This run uses the IHP SG13G2 PDK with a modified .lib file. The gates' delay, capacitance and power values were changed, so the results differ from those of the original IHP SG13G2. The other PDK files (.lef, .gds, wire RC) are unchanged.

[src/rtl/button_pulse_conditioner_if.sv]
// Button bundle between the board pins and the game logic: raw active-low inputs in,
// debounced levels and single-cycle press pulses out.
interface button_pulse_conditioner_if #(
  parameter int unsigned N_BTN = 4
);
  logic [N_BTN-1:0] btn_n;
  logic [N_BTN-1:0] btn_level;
  logic             I_p;
  logic             T_p;
  logic             W_p;
  logic             A_p;
  logic             any_p;

  modport master (
    output btn_n,
    input  btn_level, I_p, T_p, W_p, A_p, any_p
  );

  modport slave (
    input  btn_n,
    output btn_level, I_p, T_p, W_p, A_p, any_p
  );
endinterface

[src/rtl/button_pulse_conditioner.sv]
// Per-button synchroniser, debouncer and press-edge pulser for the four board buttons
// (bit0=I select, bit1=T restart, bit2=W confirm, bit3=A auxiliary).
module button_pulse_conditioner #(
  parameter int unsigned DEBOUNCE_CYCLES = 1_000_000,
  parameter int unsigned N_BTN           = 4
) (
  input logic                        clk,
  input logic                        rst,
  button_pulse_conditioner_if.slave  bus
);

  localparam int unsigned      CNT_W   = $clog2(DEBOUNCE_CYCLES);
  localparam logic [CNT_W-1:0] CNT_MAX = CNT_W'(DEBOUNCE_CYCLES - 1);

  logic [N_BTN-1:0]            sync1_q, sync2_q;
  logic [N_BTN-1:0]            level_q, level_d;
  logic [N_BTN-1:0]            pulse_q, pulse_d;
  logic [N_BTN-1:0]            s;
  logic [N_BTN-1:0][CNT_W-1:0] cnt_q, cnt_d;

  assign s = ~sync2_q;

  // Any sample matching the accepted level restarts the count; a level is accepted only
  // after DEBOUNCE_CYCLES consecutive disagreeing samples.
  always_comb begin
    level_d = level_q;
    pulse_d = '0;
    cnt_d   = '0;
    for (int i = 0; i < N_BTN; i++) begin
      if (s[i] != level_q[i]) begin
        if (cnt_q[i] == CNT_MAX) begin
          level_d[i] = s[i];
          pulse_d[i] = s[i];
        end else begin
          cnt_d[i] = cnt_q[i] + 1'b1;
        end
      end
    end
  end

  always_ff @(posedge clk or negedge rst) begin
    if (!rst) begin
      sync1_q <= '1;
      sync2_q <= '1;
      level_q <= '0;
      pulse_q <= '0;
      cnt_q   <= '0;
    end else begin
      sync1_q <= bus.btn_n;
      sync2_q <= sync1_q;
      level_q <= level_d;
      pulse_q <= pulse_d;
      cnt_q   <= cnt_d;
    end
  end

  assign bus.btn_level = level_q;
  assign bus.I_p       = pulse_q[0];
  assign bus.T_p       = pulse_q[1];
  assign bus.W_p       = pulse_q[2];
  assign bus.A_p       = pulse_q[3];
  assign bus.any_p     = |pulse_q;

endmodule

[src/flat_wrapper.sv]
// flat-port wrapper written by rule: the top's interface ports become plain ports
module button_pulse_conditioner_flat 
#(
  parameter int unsigned DEBOUNCE_CYCLES = 1_000_000,
  parameter int unsigned N_BTN           = 4
)
  (clk, rst, bus_btn_n, bus_btn_level, bus_I_p, bus_T_p, bus_W_p, bus_A_p, bus_any_p);
  button_pulse_conditioner_if #(.N_BTN(N_BTN)) bus_i ();
  input logic clk;
  input logic rst;
  input wire logic [$bits(bus_i.btn_n)-1:0] bus_btn_n;
  output wire logic [$bits(bus_i.btn_level)-1:0] bus_btn_level;
  output wire logic [$bits(bus_i.I_p)-1:0] bus_I_p;
  output wire logic [$bits(bus_i.T_p)-1:0] bus_T_p;
  output wire logic [$bits(bus_i.W_p)-1:0] bus_W_p;
  output wire logic [$bits(bus_i.A_p)-1:0] bus_A_p;
  output wire logic [$bits(bus_i.any_p)-1:0] bus_any_p;
  assign bus_i.btn_n = bus_btn_n;
  assign bus_btn_level = bus_i.btn_level;
  assign bus_I_p = bus_i.I_p;
  assign bus_T_p = bus_i.T_p;
  assign bus_W_p = bus_i.W_p;
  assign bus_A_p = bus_i.A_p;
  assign bus_any_p = bus_i.any_p;
  button_pulse_conditioner #(.DEBOUNCE_CYCLES(DEBOUNCE_CYCLES), .N_BTN(N_BTN)) u_core (.clk(clk), .rst(rst), .bus(bus_i));
endmodule
[config.mk]
export PLATFORM = ihp-sg13g2
export DESIGN_NAME = button_pulse_conditioner_flat
export DESIGN_NICKNAME = d
export VERILOG_FILES = /design/src/rtl/button_pulse_conditioner_if.sv /design/src/rtl/button_pulse_conditioner.sv /design/src/flat_wrapper.sv
export SDC_FILE = /design/constraint.sdc
export NUM_CORES = 1
export LEC_CHECK = 0
export BUFFER_PORTS_ARGS = -buffer_cell sg13g2_buf_2
export CAP_MARGIN = 30
export CORE_MARGIN = 24
export CORE_UTILIZATION = 38
export CTS_CLUSTER_DIAMETER = 80
export DETAILED_ROUTE_END_ITERATION = 10
export LIB_FILES = /design/modified/sg13g2_stdcell_typ_1p20V_25C.lib
export PLACE_DENSITY = 0.63
export SLEW_MARGIN = 15
export SYNTH_ARGS = -nofsm -noshare
export SYNTH_HDL_FRONTEND = slang
export SYNTH_SLANG_ARGS = --single-unit
export TNS_END_PERCENT = 50
[constraint.sdc]
create_clock -name clk -period 0.85 [get_ports clk]
set_clock_uncertainty 0.1 [all_clocks]
set_input_delay 0.0425 -clock clk [delete_from_list [all_inputs] [get_ports clk]]
set_output_delay 0.0425 -clock clk [all_outputs]
set_load 0.01 [all_outputs]
[ihp-sg13g2_excerpts/config.mk]
# Some lines of ihp-sg13g2/config.mk
# The design's config.mk overrides what is set with ?=.
export DONT_USE_CELLS += \
sg13g2_lgcp_1 \
sg13g2_sighold \
sg13g2_slgcp_1 \
sg13g2_dfrbp_2
export IO_PLACER_V ?= Metal2
export IO_PLACER_H ?= Metal3
export MIN_ROUTING_LAYER    ?= Metal2
export MAX_ROUTING_LAYER    ?= Metal5
[ihp-sg13g2_excerpts/tech.lef]
# Some lines of ihp-sg13g2/lef/sg13g2_tech.lef
LAYER Metal2
  TYPE ROUTING ;
  DIRECTION VERTICAL ;
  PITCH 0.48 ;
  WIDTH 0.20 ;
END Metal2
LAYER Metal3
  TYPE ROUTING ;
  DIRECTION HORIZONTAL ;
  PITCH 0.42 ;
  WIDTH 0.20 ;
END Metal3
LAYER Metal4
  TYPE ROUTING ;
  DIRECTION VERTICAL ;
  PITCH 0.48 ;
  WIDTH 0.20 ;
END Metal4
LAYER Metal5
  TYPE ROUTING ;
  DIRECTION HORIZONTAL ;
  PITCH 0.42 ;
  WIDTH 0.20 ;
END Metal5
# Some lines of ihp-sg13g2/lef/sg13g2_stdcell.lef
SITE CoreSite
  CLASS CORE ;
  SIZE 0.48 BY 3.78 ;
END CoreSite
[ihp-sg13g2_excerpts/setRC.tcl]
# Some lines of ihp-sg13g2/setRC.tcl
# kohm/um and pF/um, for estimates until the routed wires are extracted.
set_layer_rc -layer Metal2 -resistance 2.53519E-03 -capacitance 1.69121E-04
set_layer_rc -layer Metal3 -resistance 1.54329E-03 -capacitance 1.82832E-04
set_layer_rc -layer Metal4 -resistance 6.31424E-04 -capacitance 1.66454E-04
set_layer_rc -layer Metal5 -resistance 6.84051E-04 -capacitance 8.57431E-05
set_wire_rc -signal -resistance 2.07259E-03 -capacitance 1.73072E-04
set_wire_rc -clock -resistance 2.48603E-03 -capacitance 1.44812E-04
[ihp-sg13g2_excerpts/modified/cells.lib]
/* modified .lib: these are not the original PDK's values */
/* An excerpt, not the whole library; the values are the modified ones that the flow read. Cells:
   for some kinds of gate, the type with the most instances after synthesis. Some cells of the worst
   setup path after synthesis are included. Some of that path's arcs have their delay table, with
   only the index points near the path's slews and loads. Of an arc's conditions, only those that
   set its delay on the path are kept. The other tables are samples, cut to their first index
   points. Other cells, attributes and tables are omitted. */
/* /design/modified/sg13g2_stdcell_typ_1p20V_25C.lib (modified) */
library (sg13g2_stdcell_typ_1p20V_25C) {
  delay_model : table_lookup;
  capacitive_load_unit (1,pf);
  leakage_power_unit : "1pW";
  time_unit : "1ns";
  voltage_unit : "1V";
  input_threshold_pct_fall : 50;
  input_threshold_pct_rise : 50;
  nom_voltage : 1.2;
  output_threshold_pct_fall : 50;
  output_threshold_pct_rise : 50;
  slew_lower_threshold_pct_fall : 20;
  slew_lower_threshold_pct_rise : 20;
  slew_upper_threshold_pct_fall : 80;
  slew_upper_threshold_pct_rise : 80;
  power_lut_template (POWER_7x7ds1) {
    variable_1 : input_transition_time;
    variable_2 : total_output_net_capacitance;
  }
  lu_table_template (TIMING_DELAY_7x7ds1) {
    variable_1 : input_net_transition;
    variable_2 : total_output_net_capacitance;
  }
  power_lut_template (passive_POWER_7x1ds1) {
    variable_1 : input_transition_time;
  }
  cell (sg13g2_a21oi_1) {
    area : 9.072;
    cell_leakage_power : 75.5548;
    pin (Y) {
      direction : "output";
      function : "!((A1*A2)+B1)";
      timing () {
        related_pin : "A1";
        timing_sense : negative_unate;
        timing_type : combinational;
        cell_rise (TIMING_DELAY_7x7ds1) {
          index_1 ("0.0186, 0.0966");
          index_2 ("0.001, 0.0234, 0.039");
          values ( \
            "0.0248624, 0.0947126, 0.14243", \
            "0.0385033, 0.111916, 0.159858" \
          );
        }
      }
    }
    pin (A1) {
      direction : "input";
      capacitance : 0.00241114;
    }
    pin (A2) {
      direction : "input";
      capacitance : 0.00243959;
    }
    pin (B1) {
      direction : "input";
      capacitance : 0.00230263;
    }
  }
  cell (sg13g2_and3_1) {
    area : 12.7008;
    cell_leakage_power : 76.2642;
    pin (X) {
      direction : "output";
      function : "(A*B*C)";
      timing () {
        related_pin : "C";
        timing_sense : positive_unate;
        timing_type : combinational;
        cell_rise (TIMING_DELAY_7x7ds1) {
          index_1 ("0.0186, 0.0966, 0.174");
          index_2 ("0.001, 0.0234, 0.039");
          values ( \
            "0.0885508, 0.153359, 0.19129", \
            "0.11352, 0.178889, 0.216736", \
            "0.13139, 0.198013, 0.236077" \
          );
        }
      }
    }
    pin (A) {
      direction : "input";
      capacitance : 0.00215536;
    }
    pin (B) {
      direction : "input";
      capacitance : 0.00213725;
    }
    pin (C) {
      direction : "input";
      capacitance : 0.00214411;
    }
  }
  cell (sg13g2_and4_1) {
    area : 14.5152;
    pin (X) {
      direction : "output";
      function : "(A*B*C*D)";
      timing () {
        related_pin : "A";
        timing_sense : positive_unate;
        timing_type : combinational;
        cell_rise (TIMING_DELAY_7x7ds1) {
          index_1 ("0.0186, 0.0966, 0.174");
          index_2 ("0.001, 0.0234");
          values ( \
            "0.0978534, 0.169119", \
            "0.12372, 0.195575", \
            "0.144845, 0.21749" \
          );
        }
      }
    }
    pin (A) {
      direction : "input";
      capacitance : 0.0020143;
    }
    pin (B) {
      direction : "input";
      capacitance : 0.00212142;
    }
    pin (C) {
      direction : "input";
      capacitance : 0.00211751;
    }
    pin (D) {
      direction : "input";
      capacitance : 0.00212428;
    }
  }
  cell (sg13g2_buf_1) {
    area : 7.2576;
    cell_leakage_power : 70.6029;
    pin (X) {
      direction : "output";
      function : "A";
    }
    pin (A) {
      direction : "input";
      capacitance : 0.00192388;
    }
  }
  cell (sg13g2_buf_4) {
    area : 14.5152;
    pin (X) {
      direction : "output";
      function : "A";
      timing () {
        related_pin : "A";
        timing_sense : positive_unate;
        timing_type : combinational;
        cell_rise (TIMING_DELAY_7x7ds1) {
          index_1 ("0.0186, 0.0966");
          index_2 ("0.001, 0.0936, 0.156");
          values ( \
            "0.0439349, 0.0908126, 0.118106", \
            "0.0697884, 0.117399, 0.144551" \
          );
        }
      }
    }
    pin (A) {
      direction : "input";
      capacitance : 0.00314683;
    }
  }
  cell (sg13g2_buf_8) {
    area : 23.5872;
    pin (X) {
      direction : "output";
      function : "A";
      timing () {
        related_pin : "A";
        timing_sense : positive_unate;
        timing_type : combinational;
        cell_rise (TIMING_DELAY_7x7ds1) {
          index_1 ("0.0186, 0.0966, 0.174");
          index_2 ("0.001, 0.1872, 0.312");
          values ( \
            "0.0346396, 0.0798008, 0.106998", \
            "0.0580807, 0.103971, 0.131076", \
            "0.0733311, 0.120439, 0.147486" \
          );
        }
      }
    }
    pin (A) {
      direction : "input";
      capacitance : 0.00728091;
    }
  }
  cell (sg13g2_dfrbpq_1) {
    area : 48.9888;
    cell_leakage_power : 224.627;
    pin (Q) {
      direction : "output";
      function : "IQ";
      timing () {
        related_pin : "CLK";
        timing_sense : non_unate;
        timing_type : rising_edge;
        cell_rise (TIMING_DELAY_7x7ds1) {
          index_1 ("0.0186, 0.0966");
          index_2 ("0.001, 0.0234, 0.039");
          values ( \
            "0.115671, 0.163951, 0.196005", \
            "0.143473, 0.192179, 0.224319" \
          );
        }
      }
    }
    pin (CLK) {
      direction : "input";
      capacitance : 0.00290816;
      internal_power () {
        rise_power (passive_POWER_7x1ds1) {
          index_1 ("0.0186, 0.0966");
          values ( \
            "0.0086165, 0.00831519" \
          );
        }
      }
    }
    pin (D) {
      direction : "input";
      capacitance : 0.0014906;
    }
    pin (RESET_B) {
      direction : "input";
      capacitance : 0.00534099;
    }
    ff (IQ,IQN) {
      clear : "RESET_B'";
      clocked_on : "CLK";
      next_state : "D";
    }
  }
  cell (sg13g2_inv_1) {
    area : 5.4432;
    cell_leakage_power : 43.4722;
    pin (Y) {
      direction : "output";
      function : "!(A)";
      timing () {
        related_pin : "A";
        timing_sense : negative_unate;
        timing_type : combinational;
        cell_rise (TIMING_DELAY_7x7ds1) {
          index_1 ("0.0186, 0.0966, 0.174");
          index_2 ("0.001, 0.0234");
          values ( \
            "0.0106936, 0.0441464", \
            "0.0207134, 0.0662371", \
            "0.0257188, 0.0837356" \
          );
        }
      }
    }
    pin (A) {
      direction : "input";
      capacitance : 0.00223661;
    }
  }
  cell (sg13g2_mux2_1) {
    area : 18.144;
    cell_leakage_power : 165.047;
    pin (X) {
      direction : "output";
      function : "(!S*A0)+(S*A1)";
      timing () {
        related_pin : "S";
        timing_sense : negative_unate;
        timing_type : combinational;
        when : "(A0 * !A1)";
        cell_fall (TIMING_DELAY_7x7ds1) {
          index_1 ("0.0186, 0.0966, 0.174");
          index_2 ("0.001, 0.0234, 0.039");
          values ( \
            "0.0956388, 0.141232, 0.16616", \
            "0.118674, 0.164218, 0.18923", \
            "0.133354, 0.178816, 0.20393" \
          );
        }
      }
    }
    pin (A0) {
      direction : "input";
      capacitance : 0.00233566;
    }
    pin (A1) {
      direction : "input";
      capacitance : 0.00242307;
    }
    pin (S) {
      direction : "input";
      capacitance : 0.00424226;
    }
  }
  cell (sg13g2_nand4_1) {
    area : 10.8864;
    cell_leakage_power : 60.4374;
    pin (Y) {
      direction : "output";
      function : "!(A*B*C*D)";
      timing () {
        related_pin : "A";
        timing_sense : negative_unate;
        timing_type : combinational;
        cell_rise (TIMING_DELAY_7x7ds1) {
          index_1 ("0.0186, 0.0966, 0.174");
          index_2 ("0.001, 0.0234, 0.039");
          values ( \
            "0.015535, 0.0517289, 0.0763737", \
            "0.0299394, 0.0763789, 0.101768", \
            "0.0370908, 0.0960359, 0.124257" \
          );
        }
      }
    }
    pin (A) {
      direction : "input";
      capacitance : 0.00275619;
    }
    pin (B) {
      direction : "input";
      capacitance : 0.00288993;
    }
    pin (C) {
      direction : "input";
      capacitance : 0.00290791;
    }
    pin (D) {
      direction : "input";
      capacitance : 0.00287937;
    }
  }
  cell (sg13g2_nor2_1) {
    area : 7.2576;
    cell_leakage_power : 31.5109;
    pin (Y) {
      direction : "output";
      function : "!(A+B)";
      timing () {
        related_pin : "A";
        timing_sense : negative_unate;
        timing_type : combinational;
        cell_rise (TIMING_DELAY_7x7ds1) {
          index_1 ("0.0186, 0.0966");
          index_2 ("0.001, 0.0234, 0.039");
          values ( \
            "0.030622, 0.126229, 0.191768", \
            "0.0478957, 0.148949, 0.214708" \
          );
        }
      }
      internal_power () {
        related_pin : "B";
        rise_power (POWER_7x7ds1) {
          index_1 ("0.0186, 0.0966");
          index_2 ("0.001, 0.0234");
          values ( \
            "0.00161027, 0.00191146", \
            "0.00155014, 0.00172886" \
          );
        }
      }
    }
    pin (A) {
      direction : "input";
      capacitance : 0.00276702;
    }
    pin (B) {
      direction : "input";
      capacitance : 0.00265634;
    }
  }
  cell (sg13g2_o21ai_1) {
    area : 9.072;
    cell_leakage_power : 49.3896;
    pin (Y) {
      direction : "output";
      function : "!((A1+A2)*B1)";
      timing () {
        related_pin : "A1";
        timing_sense : negative_unate;
        timing_type : combinational;
        cell_rise (TIMING_DELAY_7x7ds1) {
          index_1 ("0.0186, 0.0966");
          index_2 ("0.001, 0.0234, 0.039");
          values ( \
            "0.0401049, 0.134176, 0.19859", \
            "0.057209, 0.153619, 0.218203" \
          );
        }
      }
    }
    pin (A1) {
      direction : "input";
      capacitance : 0.00252866;
    }
    pin (A2) {
      direction : "input";
      capacitance : 0.00250545;
    }
    pin (B1) {
      direction : "input";
      capacitance : 0.00240722;
    }
  }
  cell (sg13g2_or3_1) {
    area : 12.7008;
    cell_leakage_power : 63.4;
    pin (X) {
      direction : "output";
      function : "(A+B+C)";
      timing () {
        related_pin : "A";
        timing_sense : positive_unate;
        timing_type : combinational;
        cell_rise (TIMING_DELAY_7x7ds1) {
          index_1 ("0.0186, 0.0966, 0.174");
          index_2 ("0.001, 0.0234");
          values ( \
            "0.0426072, 0.08725", \
            "0.0695917, 0.114495", \
            "0.0879377, 0.133562" \
          );
        }
      }
    }
    pin (A) {
      direction : "input";
      capacitance : 0.002698;
    }
    pin (B) {
      direction : "input";
      capacitance : 0.00262874;
    }
    pin (C) {
      direction : "input";
      capacitance : 0.0024992;
    }
  }
  cell (sg13g2_xnor2_1) {
    area : 14.5152;
    cell_leakage_power : 109.07;
    pin (Y) {
      direction : "output";
      function : "!(A^B)";
      timing () {
        related_pin : "A";
        timing_sense : non_unate;
        timing_type : combinational;
        cell_rise (TIMING_DELAY_7x7ds1) {
          index_1 ("0.0186, 0.0966, 0.174");
          index_2 ("0.001, 0.0234");
          values ( \
            "0.0500444, 0.171502", \
            "0.0753828, 0.201096", \
            "0.0911234, 0.226658" \
          );
        }
      }
      internal_power () {
        related_pin : "B";
        rise_power (POWER_7x7ds1) {
          index_1 ("0.0186, 0.0966, 0.174");
          index_2 ("0.001, 0.0234, 0.039");
          values ( \
            "0.00755693, 0.00752552, 0.00735407", \
            "0.0072366, 0.00738636, 0.00734997", \
            "0.0072419, 0.00739961, 0.00734737" \
          );
        }
      }
    }
    pin (A) {
      direction : "input";
      capacitance : 0.00562179;
    }
    pin (B) {
      direction : "input";
      capacitance : 0.00508831;
    }
  }
}
Results with the modified .lib:
Yosys cells after proc, flatten, opt, wreduce, memory -nomap -nowiden:

Cells that the tools add are included.

* register bits: 96
* input bits: 6
* output and inout bits: 9
* word-level logic and storage cells: 45

* add/sub/neg operators: 4
* equality and inequality tests: 8
* mux-type cells: 16
* bitwise logic cells: 1
* reduce and logical (&&, ||, !) cells: 5

Operators by type and width (count)
* 20-bit 2-to-1 mux: 8
* 20-bit by 1-bit adder with 20-bit output, second input constant: 4
* 20-bit == test, second input constant: 4
* 1-bit 2-to-1 mux: 8
* 2-bit AND reduction: 4
* 1-bit != test: 4
* 4-bit inverter: 1
* 4-bit OR reduction: 1

Depth between registers and ports, before layout:

* depth in word-level cells: 3
* gate-level depth with buffers: 7
* mapped depth without buffers: 4

Worst setup path before layout:

OpenSTA, ideal clock, no wires.

* kind: flip-flop to flip-flop
* from: reg u_core.cnt_q[40] (netlist name)
* to: reg u_core.level_q[2], in the netlist u_core.bus.btn_level[2]
* setup time: 88 ps
* arrival: 717 ps
* data required time: 662 ps
* slack: -54 ps
* cell stages (with the launch flop): 8
* clock period less this slack: 904 ps
* cells stage by stage: dfrbpq_1 > buf_8 > and4_1 > buf_4 > and3_1 > and4_1 > buf_8 > mux2_1

* cells in the longest elaborated chain, start to end: 2

RTL lines
* start: declaration: line button_pulse_conditioner.sv:19 `logic [N_BTN-1:0][CNT_W-1:0] cnt_q, cnt_d;`
* start signal: assignment: line button_pulse_conditioner.sv:53 `cnt_q <= cnt_d;`
* 20-bit == test: line button_pulse_conditioner.sv:31 `if (cnt_q[i] == CNT_MAX) begin`
* 2-bit AND reduction (no source line)
* end signal: assignment: line button_pulse_conditioner.sv:51 `level_q <= level_d;`
* end: declaration: line button_pulse_conditioner.sv:16 `logic [N_BTN-1:0] level_q, level_d;`

Every way passes these cells.
A chain may end at the register's enable or synchronous reset.

Use of the excerpt's cells after synthesis:

Cells by type
* dfrbpq_1: count 96, area of all instances 4702.9 um2
* nor2_1: count 57, area of all instances 413.7 um2
* xnor2_1: count 38, area of all instances 551.6 um2
* inv_1: count 29, area of all instances 157.9 um2
* buf_1: count 28, area of all instances 203.2 um2
* nand4_1: count 26, area of all instances 283.0 um2
* a21oi_1: count 21, area of all instances 190.5 um2
* o21ai_1: count 21, area of all instances 190.5 um2
* or3_1: count 15, area of all instances 190.5 um2
* and3_1: count 10, area of all instances 127.0 um2
* and4_1: count 9, area of all instances 130.6 um2
* mux2_1: count 7, area of all instances 127.0 um2
* buf_8: count 3, area of all instances 70.8 um2
* buf_4: count 2, area of all instances 29.0 um2
* other types (13): count 123, area of all instances 1299.1 um2
* all cells: count 485, area of all instances 8667.4 um2

Slew, load and delay along the worst setup path after synthesis:

OpenSTA, ideal clock, no wires.

* kind: flip-flop to flip-flop
* launch clock arrival: 0.0000 ns

Arcs
* dfrbpq_1: arc CLK to Q, edge in and out rise to rise, slew at the input 0.0000 ns, fanout 1, output load 0.0074 pF, cell delay 0.1228 ns
* buf_8: arc A to X, edge in and out rise to rise, slew at the input 0.0309 ns, fanout 6, output load 0.0190 pF, cell delay 0.0427 ns
* and4_1: arc B to X, edge in and out rise to rise, slew at the input 0.0146 ns, fanout 1, output load 0.0033 pF, cell delay 0.1157 ns
* buf_4: arc A to X, edge in and out rise to rise, slew at the input 0.0346 ns, fanout 5, output load 0.0163 pF, cell delay 0.0570 ns
* and3_1: arc C to X, edge in and out rise to rise, slew at the input 0.0212 ns, fanout 2, output load 0.0071 pF, cell delay 0.1071 ns
* and4_1: arc A to X, edge in and out rise to rise, slew at the input 0.0413 ns, fanout 1, output load 0.0074 pF, cell delay 0.1258 ns
* buf_8: arc A to X, edge in and out rise to rise, slew at the input 0.0480 ns, fanout 9, output load 0.0253 pF, cell delay 0.0494 ns
* mux2_1: arc S to X, edge in and out rise to fall, slew at the input 0.0170 ns, fanout 1, output load 0.0015 pF, cell delay 0.0962 ns

* arrival: 0.7167 ns
* data required time: 0.6624 ns
* slack: -0.0543 ns

Results with the modified .lib:
==> reports/metrics.yaml <==
r2r_cells: 6
tritoncts.num_buffers: 17
fp-row-count: 39
area_enclosed_by_the_die_boundary_mm2: 0.0396
clk_transition_reported_paths_ps: 20
postSynthRegisterBits: 96
ioPinCount: 15
worst_hold_path.endpoint: "u_core.sync2_q[2]"
worst_setup_path_end_kind: "flop"
route.vias.total: 3601
synth.top_cells.by_count: "dfrbpq_1, nor2_1, xnor2_1, inv_1, buf_1"
synth-simple-area-share: 0.241
dieHeight_um: 199
grt_setup_unrepaired: "yes"
core_region_area_mm2: 0.0222
post_synth_num_cell_types: 27
syn-mean-instance-area_um2: 17.9
total_leakage_power_nw: 493
setup_viol_count_final: 0
n_fill_cell: 1278
cts_htree_levels: 4
max-vdd-ir-drop_uv: 17100
hold_violations: 0
run_status: "finished with violations"
layout_min_cycle_time_ps: 841
mappedNetlistArea_mm2: 0.00867
antenna_found_initial: 0
layout-drive-gt1-share: 0.118
critical_path_peak_fanout: 6
cts_buffer_depth: 2
metal2Wirelength_um: 7390
hold_path.class: "flop to flop"
tritoncts: "built"
sum_of_routed_wire_length_over_all_layers_um: 13000
post_synth_mux_area_share: 0.0147
drv_fanout: 1
finalPower_mw: 9.02
regToRegStartpoint: "u_core.cnt_q[41]"
synth_largest_area_cell: "dfrbpq_1"
max-cap-violations: 0
post-synth-top-count-cell: "dfrbpq_1"
drt_first_pass_iters: 4
postRouteAntennaNets: 0
tightest_slew_ps: 263
clock-sinks: 96
setup.reg_to_reg.worst_slack_ps: 9
synth_xor_xnor_area_share: 0.0938
grt_pass1_vias: 3686
final.period_utilization: 0.990
floorplan.initialDensity: 0.390
fin_util: 0.456
synthTopCellsByArea: "dfrbpq_1, xnor2_1, nor2_1"
grt_pass1_wl_um: 22000
rr_endpoint: "u_core.cnt_q[54]"
maxSlewViolCount: 0
syn_nets: 491
worst-path-buf-inv: 2
drt-initial-drc-count: 189
critical_path.max_stage_delay_ps: 140
synthesis.instances: 485
timing.critical_path.slowest_stage_cell: "nor4_1"
die_width_um: 199
hold_depth: 0
synth.yosys.warnings: 1
synth_comb_area_leader: "simple AND/OR/NAND/NOR gates"
globalRouteOverflowTotal: 0
area.growth.synth_to_final_pct: 16.8
gr-usage-all-layers: 0.0466
vias_per_cell: 6.26
net_count_final: 583
cpMostUsedCell: "buf_1"
synth_largest_type_area_fraction: 0.543
clock_tree.root_cell: "buf_8"
worstPathCellList: "buf_1, nand4_1, buf_1, nor4_1, xnor2_1, nor3_1"
metal3_wirelength_um: 5550
detailedPlacementHpwl_um: 9480
power_density_mw_per_mm2: 891
drt_drc_violations_left: 0
crit_family: "simple AND/OR/NAND/NOR gates"
synth_top_flop_cell: "dfrbpq_1"
multiInputGateArea_mm2: 0.00355
max_clock_freq_mhz: 1190
crit_required_ps: 820
place.gp.congestion: 0.472
ff_latch_area_mm2: 0.00471
synth_compound_gate_area_share: 0.0454
clock_latency_of_the_later_clocked_register_in_the_worst_skew_pair_ps: 160
timing.critical_path.from_type: "flop"
synth-seq-area-share: 0.543
timing.hold.worst.start: "u_core.sync1_q[2]"
violations_in_the_final_reports: "fanout limit"
hold-worst-slack_ps: 38.8
cp_data_arrival_time_ps: 810
number_of_well_tap_cells_placed: 0
slew-limit-headroom: 0.895
num_antenna_cells: 0
post_drt_wl_per_cell_um: 22.6
grt_start_max_net_pins: 17
port_buffers: 14
dr_wl_metal4_um: 67
timing.setup.critical_path_class: "flop to flop"
critical_path_cell_count: 6
==> metrics by stage <==
step | TNS (ps) | setup slack (ps) | instance area (um^2) | instances
5_1_grt | -331 | -40.5 | 10100 | 575
2_1_floorplan | -50.2 | -43.2 | 8670 | 485
6_report | 0 | 8.88 | 10100 | 575
3_3_place_gp | 0 | 13.1 | 9050 | 543
3_5_place_dp | -18.1 | -13.4 | 9050 | 543
4_1_cts | -4.14 | -2.24 | 9880 | 565
==> layout make-up <==
class,count,share of cell area
inverter,29,0.0156
multi-input combinational,318,0.350
sequential,96,0.465
timing repair buffer,115,0.0946
clock buffer,17,0.0740
==> power by group <==
group / internal [mW] / switching, mW
Sequential: 4.84 / 0.0232
Clock: 2.71 / 1.23
Combinational: 0.0798 / 0.141
==> sequential cells by signal, indices dropped and copies added (netlist names) <==
register / cells
u_core.sync1_q: 4
u_core.cnt_q: 80
u_core.pulse_q: 4
u_core.sync2_q: 4
u_core.bus.btn_level: 4
==> metal layers <==
metal,vias up,share of wire,track usage
Metal5,-,0,0
Metal4,0,0.0052,0
Metal3,30,0.43,0.0728
Metal2,1652,0.57,0.119
Metal1,1919,-,-
==> kinds of logic (layout without fill, tap and decap cells) <==
group / count (synthesis) / count (layout)
buffers and inverters: 71 / 161
AND/OR/NAND/NOR: 212 / 212
flip-flops: 96 / 96
multiplexers: 7 / 7
AO/OA/AOI/OAI: 43 / 43
XOR/XNOR: 56 / 56
==> cells in the final DEF (no fill, tap or decap), drive strengths merged, types with 9 or more instances in the layout <==
| cell type | n |
|---|---|
| nand4 | 26 |
| or3 | 15 |
| buf | 127 |
| and3 | 10 |
| xnor2 | 38 |
| nor3 | 19 |
| a21oi | 21 |
| dfrbpq | 96 |
| nor2 | 57 |
| xor2 | 18 |
| and4 | 9 |
| inv | 29 |
| nand2 | 19 |
| nand3 | 16 |
| o21ai | 21 |
| nor4 | 20 |
==> how the worst max path moves through the flow <==
stage	end	slack (ps)	from
floorplan	u_core.bus.btn_level[2]	-40	u_core.cnt_q[40]
global route	u_core.cnt_q[54]	-40	u_core.cnt_q[41]
CTS	u_core.bus.btn_level[2]	-2	u_core.cnt_q[55]
global placement	u_core.bus.btn_level[2]	10	u_core.cnt_q[55]
detailed placement	u_core.cnt_q[39]	-10	u_core.cnt_q[23]
finish	u_core.cnt_q[54]	9	u_core.cnt_q[41]
==> worst reg2reg max path: stages (launching register included) <==
cell and delay (ps):
dfrbpq_2 130, buf_1 40, nand4_1 90, buf_1 110
nor4_1 140, xnor2_1 100, nor3_1 30
==> timing repair <==
action,4_1_cts,5_1_grt
hold endpoints to repair,6,0
setup endpoints to repair,9,32
setup buffers,0,10
gates cloned,0,0
hold buffers,5,0
resized for setup,2,28
pin swaps,1,18
Note: power is estimated with default switching activity, not from simulation.
